### config.mk
export PLATFORM = asap7
export DESIGN_NAME = ft232h
export DESIGN_NICKNAME = d
export VERILOG_FILES = /design/src/rtl/ft232h_pkg.sv /design/src/rtl/ft232h_tx_fifo.sv /design/src/rtl/ft232h.sv
export SDC_FILE = /design/constraint.sdc
export NUM_CORES = 1
export LEC_CHECK = 0
export BUFFER_PORTS_ARGS = -buffer_cell BUFx4_ASAP7_75t_R
export CAP_MARGIN = 25
export CORE_MARGIN = 0.75
export CORE_UTILIZATION = 45
export CORNER = BC
export CTS_BUF_LIST = BUFx4_ASAP7_75t_R
export CTS_CLUSTER_DIAMETER = 40
export DETAILED_ROUTE_END_ITERATION = 6
export GPL_ROUTABILITY_DRIVEN = 1
export GPL_TIMING_DRIVEN = 0
export MAX_ROUTING_LAYER = M5
export PLACE_DENSITY_LB_ADDON = 0.08
export SLEW_MARGIN = 25
export SYNTH_ARGS = -nofsm -noshare
export SYNTH_HDL_FRONTEND = slang
export SYNTH_SLANG_ARGS = --single-unit
### constraint.sdc
# times in ps, capacitances in fF
create_clock -name ftdi_clk -period 185 [get_ports ftdi_clk]
set_input_delay 18.5 -clock ftdi_clk [delete_from_list [all_inputs] [get_ports ftdi_clk]]
set_output_delay 18.5 -clock ftdi_clk [all_outputs]
set_load 2 [all_outputs]
### src/rtl/ft232h_pkg.sv
// ft232h_pkg -- shared constants and types for the FT232H synchronous-FIFO
// transmit path.
//   DATA_W        : width of the ADBUS / AXIS byte lane
//   DEFAULT_DEPTH : default TX FIFO depth in bytes
//   byte_t        : one bus byte
package ft232h_pkg;

  localparam int DATA_W        = 8;
  localparam int DEFAULT_DEPTH = 16;

  typedef logic [DATA_W-1:0] byte_t;

endpackage

### src/rtl/ft232h_tx_fifo.sv
// ft232h_tx_fifo -- synchronous byte FIFO with an AXIS-style push side and a
// show-ahead pop side (head byte visible whenever not empty).
//   clk_i   : clock, rising edge
//   srst_i  : synchronous active-high reset, empties the FIFO
//   wdata_i : byte to push
//   push_i  : push request (accepted only while ready_o is high)
//   ready_o : registered "not full"
//   pop_i   : pop request (ignored while empty)
//   head_o  : current head byte (undefined content while empty)
//   empty_o : FIFO holds no bytes
module ft232h_tx_fifo
  import ft232h_pkg::*;
#(
  parameter int DEPTH = DEFAULT_DEPTH
) (
  input  logic  clk_i,
  input  logic  srst_i,
  input  byte_t wdata_i,
  input  logic  push_i,
  output logic  ready_o,
  input  logic  pop_i,
  output byte_t head_o,
  output logic  empty_o
);

  localparam int               AW         = $clog2(DEPTH);
  localparam logic [AW:0]      FULL_COUNT = (AW+1)'(DEPTH);

  // Small depth: the head must be visible in the same cycle it becomes the
  // oldest entry, so the array is read asynchronously (distributed RAM).
  byte_t          mem_q [DEPTH];
  logic [AW-1:0]  wr_ptr_q;
  logic [AW-1:0]  rd_ptr_q;
  logic [AW:0]    count_q;
  logic [AW:0]    count_d;
  logic           ready_q;
  logic           push_ok;
  logic           pop_ok;

  // ready_q is !full, so a push can never land on a full FIFO and the
  // push/pop pair never conflicts.
  assign push_ok = push_i && ready_q;
  assign pop_ok  = pop_i && (count_q != '0);

  always_comb begin
    count_d = count_q;
    if (push_ok && !pop_ok) begin
      count_d = count_q + 1'b1;
    end else if (!push_ok && pop_ok) begin
      count_d = count_q - 1'b1;
    end
  end

  always_ff @(posedge clk_i) begin
    if (srst_i) begin
      wr_ptr_q <= '0;
      rd_ptr_q <= '0;
      count_q  <= '0;
      ready_q  <= 1'b0;
    end else begin
      // Pointers are AW bits wide, so they wrap modulo DEPTH on their own.
      if (push_ok) wr_ptr_q <= wr_ptr_q + 1'b1;
      if (pop_ok)  rd_ptr_q <= rd_ptr_q + 1'b1;
      count_q <= count_d;
      // Registered from the next count so ready tracks the count exactly.
      ready_q <= (count_d != FULL_COUNT);
    end
  end

  always_ff @(posedge clk_i) begin
    if (push_ok) begin
      mem_q[wr_ptr_q] <= wdata_i;
    end
  end

  assign head_o  = mem_q[rd_ptr_q];
  assign empty_o = (count_q == '0);
  assign ready_o = ready_q;

endmodule

### src/rtl/ft232h.sv
// ft232h -- transmit-only bridge from an AXI-Stream byte source to the FT232H
// synchronous 245 FIFO interface. Everything runs on ftdi_clk.
//   ftdi_clk          : 60 MHz clock from the chip
//   internal_fifo_rst : synchronous active-high reset
//   rxf_n             : chip RX-data flag (unused, TX only)
//   txe_n             : chip can accept a byte (active low)
//   rd_n, oe_n, siwu_n: held at 1
//   wr_n              : write strobe (active low), combinational
//   data              : ADBUS[7:0], always driven by this block
//   tdata/tvalid/tready : AXIS byte input
module ft232h
  import ft232h_pkg::*;
#(
  parameter int DEPTH = DEFAULT_DEPTH
) (
  input  logic              ftdi_clk,
  input  logic              internal_fifo_rst,
  input  logic              rxf_n,
  input  logic              txe_n,
  output logic              rd_n,
  output logic              wr_n,
  output logic              siwu_n,
  output logic              oe_n,
  inout  wire  [DATA_W-1:0] data,
  input  logic [DATA_W-1:0] tdata,
  input  logic              tvalid,
  output logic              tready
);

  logic  fifo_ready;
  logic  fifo_empty;
  logic  pop;
  byte_t head;
  logic  unused_rxf;

  assign unused_rxf = rxf_n;

  ft232h_tx_fifo #(
    .DEPTH (DEPTH)
  ) u_tx_fifo (
    .clk_i   (ftdi_clk),
    .srst_i  (internal_fifo_rst),
    .wdata_i (tdata),
    .push_i  (tvalid),
    .ready_o (fifo_ready),
    .pop_i   (pop),
    .head_o  (head),
    .empty_o (fifo_empty)
  );

  // The strobe follows txe_n combinationally: when the chip deasserts txe_n
  // the strobe drops in the same cycle, so no byte is popped that the chip
  // would not capture. Reset also kills it immediately.
  assign pop  = !txe_n && !fifo_empty && !internal_fifo_rst;
  assign wr_n = !pop;

  // Masked by reset so the source sees "not ready" for the whole reset.
  assign tready = fifo_ready && !internal_fifo_rst;

  // FPGA owns the bus permanently; idle value is zero.
  assign data = (fifo_empty || internal_fifo_rst) ? '0 : head;

  assign rd_n   = 1'b1;
  assign oe_n   = 1'b1;
  assign siwu_n = 1'b1;

endmodule

==> results of run 1 <==
## state kept, by name, indices dropped and copies added (netlist names), named ones only
| register | cells |
|---|---|
| u_tx_fifo.rd_ptr_q | 4 |
| u_tx_fifo.mem_q | 128 |
| u_tx_fifo.ready_o | 1 |
| u_tx_fifo.count_q | 5 |
| u_tx_fifo.wr_ptr_q | 4 |
## worst paths after layout
check	endpoint	start	slack, ps
setup / recovery	data[1]	register	-83
hold / removal	u_tx_fifo.ready_o	internal_fifo_rst	5
setup reg to reg	u_tx_fifo.ready_o	u_tx_fifo.count_q[1]	-12
hold reg to reg	u_tx_fifo.mem_q[15][7]	u_tx_fifo.mem_q[15][7]	45
## metrics by stage
stage,setup slack [ps],power (mW)
final,-82.9,3.65
after global routing,-90.8,3.75
after CTS,-81.6,3.56
after detailed placement,-26.6,2.76
after global placement,-25.3,2.75
after floorplan,-12.6,2.61
## kinds of logic (layout without fill, tap and decap cells)
| kind of cell | count (synthesis) | count (layout) | share of synthesized area [%] |
|---|---|---|---|
| AO/OA/AOI/OAI | 283 | 283 | 27.6 |
| AND/OR/NAND/NOR | 232 | 233 | 20.8 |
| flip-flops | 146 | 146 | 41.6 |
| buffers and inverters | 142 | 236 | 8.43 |
| XOR/XNOR | 10 | 10 | 1.58 |
| other | 1 | 3 | 0.0428 |
## layout by cell type, fill, tap and decap left out, drive strengths merged
master | netlist | routed
AND3 | 13 | 13
AO21 | 138 | 138
OA21 | 70 | 70
DFFHQN | 146 | 146
TIEHI | 1 | 3
AOI221 | 1 | 1
XNOR2 | 8 | 8
OAI21 | 4 | 4
AOI21 | 1 | 1
AND5 | 1 | 1
AND2 | 19 | 20
OA211 | 67 | 67
NOR2 | 88 | 88
INV | 82 | 95
XOR2 | 2 | 2
NAND2 | 83 | 83
OR3 | 23 | 23
OR5 | 1 | 1
OR2 | 1 | 1
AOI211 | 1 | 1
BUF | 60 | 141
AND4 | 3 | 3
AO22 | 1 | 1
## cell usage after synthesis (2+ instances only)
library cell	n	area [um2]
BUFx2	44	3.21
AO21x1	135	11.8
XNOR2x2	7	1.12
AND4x1	3	0.306
INVx3	2	0.146
AND3x4	2	0.408
OR3x1	23	2.01
INVx1	79	3.46
NOR2x1	87	7.61
DFFHQNx1	146	42.6
XOR2x2	2	0.321
BUFx3	9	0.787
NAND2x1	83	7.26
AO21x2	3	0.306
AND3x1	11	0.962
OAI21x1	4	0.467
AND2x2	13	1.14
BUFx4f	2	0.233
BUFx6f	5	0.729
OA211x2	67	7.81
OA21x2	70	7.14
AND2x4	6	0.875
## power groups by stage
stage	Sequential [mW]	Combinational [mW]	Clock (mW)
after CTS	1.62	1.19	0.763
final	1.63	1.27	0.759
after global placement	1.67	1.08	0
after detailed placement	1.67	1.09	0
after floorplan	1.66	0.950	0
after global routing	1.64	1.31	0.798
## critical path, cell delays in order (launching register included)
cell,delay [ps]
DFFHQNx1,41
BUFx6f,19
BUFx6f,21
NAND2x1,7
OA211x2,27
OR3x1,22
OA211x2,27
OA21x2,20
## final cells by class
type | count | area [um2]
Multi-Input combinational cell | 526 | 52.7
Clock inverter | 13 | 1.08
Fill cell | 1224 | 105
Clock buffer | 19 | 1.94
Timing Repair Buffer | 67 | 6.65
Sequential cell | 146 | 42.7
Tie cell | 3 | 0.131
Inverter | 82 | 3.69
Buffer | 55 | 6.30
Tap cell | 110 | 3.21
## metal layers
layer / vias to the layer above / GRT usage, %
M7: - / -
M6: 0 / -
M5: 0 / 2.18
M4: 38 / 2.26
M3: 405 / 21.8
M2: 4115 / 27.6
M1: 2876 / -
## repair_timing
action	CTS	global route
cloned	3	3
setup endpoints to repair	136	80
gates resized for setup	27	43
hold buffers	21	0
setup buffers	20	11
endpoints found under the hold margin	55	0
pin swaps	3	4
==> metrics, run 1 <==
status finished with violations; violated checks setup timing; TNS Setup -722 ps; Mapped Area 102 um2; maximum vdd drop between 7 and 8 mV; WHS Path Cells 4; M4 Wirelength around 210 um; M3 WL 1.21 mm; 1st-pass router iterations 4; vias per inst about 7.3; first-pass GRT wire length 3.75 mm; Primary FF master, synth DFFHQNx1; TritonCTS Sinks 146; clock tree from TritonCTS built; Row Count 55; nets@finish 911; max-slew violations 0; Post-route DRC 0; worst skew pair latency 57 ps; placed cell count 938; TritonCTS Buffers 17; design area 118 um2; Routed Antenna Nets 0; Critical Path Sink Type output port; synthesis-stage register bit count 146; Setup crit start kind register; largest net degree at the start of global routing 18; clk_skew 3.65 ps; sw frac 31.2%; Area Overhead vs Synth 15.8%; relative slew slack 81.0%; port bufs 12; syn_area_per_cell 0.126 um2; final worst path period need 268 ps; Period Utilization, post-route 145%; Vias 7,434; Switch Pwr 1.14 mW; WP data required 167 ps; DIE HEIGHT 16.6 um; crit path DAT approximately 250 ps; Initial Util 45.7%; CTS HTree Levels 4; Max clock buf depth 2; gpl congestion between 0.7 and 0.8; total track usage 14.4%; max cap viols 0; Hold Path Class in2reg; Reg clk slew, reported paths 20 ps; fin cells 1,021; Starting DRT DRC Count 208; Root Driver BUFx4; Post-DP Area ~110 um2; power share of the combinational group 34.6%; pwr/cell area a little over 30,000 nW/um2; share of layout cells above drive strength 1 40.1%; Final Hold Fails 0; post-layout util a little over half; core area 224 um2; worst-path maximum fanout 10; n_diodes 0; RSZ-0062 raised after global routing yes; DIE WIDTH between 15 and 20 um; Routed WL per cell 2.47 um; leakage power total 85.1 nW; HPWL after detailed placement 1.77 mm; Clk pwr share 20.8%; die area ~270 um2; fmax about 3.7 GHz; Reg2Reg Depth 7; Worst Setup Path Type reg2out; IO Pins 26; Least-Margin Pin Slew 60.9 ps; Syn. warnings 1; DRT M2 WL 1.06 mm; vias in the first global route 6,719; worst hold slack between 4 and 5 ps; Flop pwr share between 40% and 50%; Seq/Total Area, Yosys a little over two fifths; final setup vio count 28; uppermost layer routed M5; Total Wirelength 2.52 mm; fraction of registers with async set/reset 0%; Mapped Cells between 800 and 900; Remaining Overflow, GRT 0; crit path setup slack, layout -82.9 ps; Synth cell types 33; internal power 2.52 mW
Note: power is estimated with default switching activity, not from simulation.
==> inputs of run 2 (changes only) <==
--- a/config.mk
+++ b/config.mk
@@ -9,5 +9,5 @@
 export CAP_MARGIN = 25
 export CORE_MARGIN = 0.75
-export CORE_UTILIZATION = 45
+export CORE_UTILIZATION = 50
 export CORNER = BC
 export CTS_BUF_LIST = BUFx4_ASAP7_75t_R
==> constraint.sdc (replaced) <==
# times in ps, capacitances in fF
create_clock -name ftdi_clk -period 185 [get_ports ftdi_clk]
set_input_delay 37 -clock ftdi_clk [delete_from_list [all_inputs] [get_ports ftdi_clk]]
set_output_delay 37 -clock ftdi_clk [all_outputs]
set_load 2 [all_outputs]
==> metrics, run 2 (synthesized netlist as in run 1, its figures left out) <==
largest registers u_tx_fifo.mem_q x128, u_tx_fifo.count_q x5; total track usage between 15 and 20%; sw frac 30.5%; first-pass GRT wire length 3.53 mm; power share of the combinational group 35.3%; port bufs 12; Max clock buf depth 2; Reg clk slew, reported paths 19 ps; gpl congestion ~0.67; internal power 2.52 mW; Vias 7,468; share of layout cells above drive strength 1 41.6%; Root Driver BUFx4; violated checks setup timing; Least-Margin Pin Slew ~52 ps; worst-path maximum fanout 10; clk_skew 4.32 ps; Initial Util 51.1%; IO Pins 26; Critical Path Sink Type output port; Clk pwr share 19.8%; Switch Pwr 1.11 mW; Routed Antenna Nets 0; Remaining Overflow, GRT 0; n_diodes 0; crit path setup slack, layout -98.8 ps; Hold Path Class in2reg; maximum vdd drop 6.95 mV; post-layout util 60.4%; max reg flops around 130; fmax 3.52 GHz; largest reg by FF count u_tx_fifo.mem_q; Routed WL per cell 2.38 um; Crit path max-delay family compound AO/OA/AOI/OAI gates; layer with the highest usage M2; WP data required 148 ps; GR Util M4 2.51%; clock tree from TritonCTS built; Flop pwr share between 40% and 50%; Post-route DRC 0; Area Overhead vs Synth 18.3%; TritonCTS Buffers 17; CTS HTree Levels 4; CP peak stage delay 41 ps; final setup vio count 72; pwr/cell area 30,000 nW/um2; max-slew violations 0; HPWL after detailed placement roughly 1.7 mm; core area about 200 um2; Worst Setup Path Type reg2out; Buf/Inv on CP 2; leakage power total 90.7 nW; most common cell after layout, fill and taps aside DFFHQNx1; crit path DAT 247 ps; most frequent cells in the layout DFFHQNx1, AO21x1, INVx1; worst skew pair latency 56 ps; vias per inst between 7 and 8; Final Hold Fails 0; max cap viols 0; vias in the first global route 6,563; M2 usage 28.8%; RSZ-0062 raised after global routing yes; status finished with violations; TritonCTS Sinks 146; Design Power 3.63 mW; DIE WIDTH 15.8 um; CP cell instances BUFx6f, BUFx12f, NAND2x1, OA211x2, OR3x1, OA211x2, OA21x2; Slowest-stage cell, CP DFFHQNx1; reg2reg setup slack -9 ps; nets@finish 912; die area 250 um2; CP most frequent cell OA211x2; largest net degree at the start of global routing 17; relative slew slack 83.7%; M3 Track Usage GR 23.6%; Total Wirelength 2.41 mm; final worst path period need around 280 ps; Starting DRT DRC Count 208; 1st-pass router iterations 4; Period Utilization, post-route 153%; DIE HEIGHT 15.8 um; Setup crit start kind register; Row Count 52
run 2: changes by cell type in the layout (fill, tap and decap cells not counted), moves of 6 or more:
cell	previous run	this run
BUFx2	49	29
BUFx6f	15	29
NOR2x1	72	64
NOR2x2	16	24
NAND2x1	76	70
NAND2x2	7	13
run 2: power by group through the flow:
stage	Clock, mW	Combinational (mW)	Sequential, mW
floorplan	0	0.951	1.66
global placement	0	1.07	1.67
detailed placement	0	1.08	1.67
CTS	0.721	1.16	1.62
global route	0.757	1.32	1.64
finish	0.718	1.28	1.63
run 2: metrics by stage:
stage | cell area [um2] | setup slack (ps) | cells | hold WS (ps) | TNS [ps]
after floorplan | 103 | -18.0 | 816 | 40.0 | -253
after global placement | 108 | -35.6 | 932 | 45.1 | -1570
after detailed placement | 108 | -36.0 | 932 | 44.8 | -1707
after CTS | 114 | -96.2 | 988 | 1.89 | -802
after global routing | 121 | -104 | 1015 | 0.890 | -1625
final | 121 | -98.8 | 1015 | 4.35 | -1039
run 2: layer usage:
metal	wire length [um]	part of all wire [%]
M4	217	9.0
M2	983	41
M6	0	0
M3	1180	49
M7	0	0
M5	26	1.1
run 2: worst paths after layout:
kind	from	end	cells past startpoint
max	register	data[5]	7
min	internal_fifo_rst	u_tx_fifo.count_q[3]	3
max reg2reg	u_tx_fifo.ready_o	u_tx_fifo.mem_q[10][2]	9
min reg2reg	u_tx_fifo.mem_q[11][5]	u_tx_fifo.mem_q[11][5]	2
run 2: tightest hold or removal path, stage by stage:
cell and delay, ps:
BUFx2 10, BUFx3 16, AOI21x1 7
run 2: layout make-up:
| cell class | instances | area (um2) |
|---|---|---|
| plain buffers | 54 | 6.88 |
| clock buffers | 19 | 1.94 |
| clock inverters | 12 | 0.860 |
| fillers | 1072 | 79.2 |
| inverters | 82 | 3.67 |
| multi-input cells | 528 | 53.9 |
| flip-flops and latches | 146 | 42.7 |
| well taps | 104 | 3.03 |
| tie cells | 3 | 0.131 |
| repair buffers | 67 | 7.83 |
run 2: timing repair:
item,in CTS,in global routing
gates cloned,2,9
endpoints found under the hold margin,1,0
gates resized for setup,30,85
hold buffers,1,0
setup buffers,22,25
setup endpoints to repair,135,119
pin swaps,4,15
==> inputs of run 3 (changes only) <==
--- a/constraint.sdc
+++ b/constraint.sdc
@@ -3,3 +3,3 @@
 set_input_delay 37 -clock ftdi_clk [delete_from_list [all_inputs] [get_ports ftdi_clk]]
 set_output_delay 37 -clock ftdi_clk [all_outputs]
-set_load 2 [all_outputs]
+set_load 0.5 [all_outputs]
==> metrics, run 3 (synthesized netlist as in run 1, its figures left out) <==
status finished with violations; violated checks setup timing; crit path setup slack, layout -93.7 ps; Least-Margin Pin Slew 53.6 ps; Slowest-stage cell, CP DFFHQNx1; Period Utilization, post-route 151%; fin cells ~1,000; relative slew slack roughly 83%; leakage power total 85.3 nW; Worst Setup EP data[3]; r2r endpoint u_tx_fifo.ready_o; max-slew violations 0; Worst Setup Path Type reg2out; Routed WL per cell 2.38 um; launch point of the worst hold path tdata[0]; power share of the combinational group 34.8%; DIE HEIGHT around 16 um; Critical Path Sink Type output port; CP cell instances BUFx6f, BUFx12f, NAND2x1, OA211x2, OR3x1, OA211x2, OA21x2; first-pass GRT wire length 3.52 mm; Remaining Overflow, GRT 0; TritonCTS Sinks 146; Routed Antenna Nets 0; max reg flops between 100 and 150; internal power 2.52 mW; placed cell count 932; Critical Path Stages 7; reg2reg setup slack -10 ps; vias in the first global route 6,538; Max clock buf depth 2; Hold Path Class in2reg; Setup crit start kind register; die area between 200 and 250 um2; worst skew pair latency about 56 ps; post-layout util 58.5%; CTS HTree Levels 4; Total Wirelength 2.39 mm; Final Hold Fails 0; n_diodes 0; Switch Pwr 1.08 mW; worst-path maximum fanout 10; Post-route DRC 0; Clk pwr share between 20 and 25%; Starting DRT DRC Count 192; fmax roughly 3.6 GHz; gpl congestion 0.679; share of layout cells above drive strength 1 between 30% and 40%; pre-CTS setup slack -33.1 ps; Crit path max-delay family compound AO/OA/AOI/OAI gates; clk_skew 3.36 ps; nets@finish 900; most frequent cells in the layout DFFHQNx1, AO21x1, NOR2x1; sw frac 30.0%; 1st-pass router iterations 4; largest net degree at the start of global routing 17; most common cell after layout, fill and taps aside DFFHQNx1; clock tree from TritonCTS built; FF+latch area 42.7 um2; port bufs 12; final worst path period need roughly 280 ps; core area about 200 um2; CP most frequent cell OA211x2; total track usage 15.2%; final setup vio count 14; WP data required 148 ps; IO Pins 26; Initial Util 51.1%; Root Driver BUFx4; Area Overhead vs Synth 14.5%; largest registers u_tx_fifo.mem_q x128, u_tx_fifo.count_q x5; worst hold slack between 4 and 5 ps; Fill cells 1,082; CP peak stage delay 41 ps; pwr/cell area 30,800 nW/um2; worst r2r src u_tx_fifo.count_q[3]; multi-input logic area 52.2 um2; Reg clk slew, reported paths 19 ps; Buf/Inv on CP 2; TritonCTS Buffers 17; Flop pwr share 44.9%; largest reg by FF count u_tx_fifo.mem_q; vias per inst 7.43; Design Power 3.60 mW; HPWL after detailed placement 1.70 mm; maximum vdd drop between 8 and 9 mV; RSZ-0062 raised after global routing yes; crit path DAT roughly 240 ps; Vias 7,455; Row Count 52; Reg2Reg Depth 8; max cap viols 0; DIE WIDTH 15.8 um
==> run 3: changes by cell type in the layout (fill, tap and decap cells not counted), moves of 3 or more <==
cell | previous run | this run
BUFx12f | 15 | 10
AND2x6 | 4 | 1
NOR2x1 | 64 | 79
NOR2x2 | 24 | 9
NAND2x2 | 13 | 7
NAND2x1 | 70 | 76
BUFx6f | 29 | 20
BUFx3 | 34 | 37
==> run 3: final cells by class <==
class,instances,share of cell area [%]
plain buffers,53,5.31
clock buffers,20,1.74
inverters,82,3.14
multi-input cells,526,44.6
clock inverters,11,0.697
flip-flops and latches,146,36.5
tie cells,3,0.112
repair buffers,58,5.32
well taps,104,2.59
==> run 3: worst min-delay path by stage <==
stage,end,slack (ps),cells past startpoint
6_report,u_tx_fifo.mem_q[6][0],5,2
2_1_floorplan,u_tx_fifo.mem_q[10][6],40,1
5_1_grt,u_tx_fifo.mem_q[1][2],0.9,2
3_5_place_dp,u_tx_fifo.mem_q[3][5],45,2
3_3_place_gp,u_tx_fifo.mem_q[3][5],45,2
4_1_cts,u_tx_fifo.count_q[3],2,3
==> run 3: repair_timing <==
action | CTS | global route
gates cloned | 1 | 4
pin swaps | 5 | 16
endpoints found under the setup margin | 131 | 93
setup buffers | 17 | 23
hold buffers | 1 | 3
hold endpoints to repair | 1 | 3
resized for setup | 27 | 42
==> run 3: per-stage QoR <==
step / TNS, ps / instance area, um2
detailed placement: -1653 / 108
global placement: -1541 / 108
CTS: -778 / 113
floorplan: -225 / 103
global route: -937 / 117
finish: -782 / 117
==> run 3: per-layer routing <==
layer	up-vias	routed length [um]	track usage (%)	share of wire, %
M1	2853	-	-	-
M2	4119	996	29.1	42
M3	447	1150	22.9	48
M4	36	214	2.71	8.9
M5	0	34	2.14	1.4
M6	0	0	-	0
M7	-	0	-	0
==> run 3: power groups by stage <==
stage	Clock, mW	Sequential (mW)	Combinational (mW)
final	0.732	1.62	1.25
after global routing	0.771	1.63	1.29
after CTS	0.736	1.62	1.14
after detailed placement	0	1.67	1.06
after global placement	0	1.67	1.06
after floorplan	0	1.66	0.936
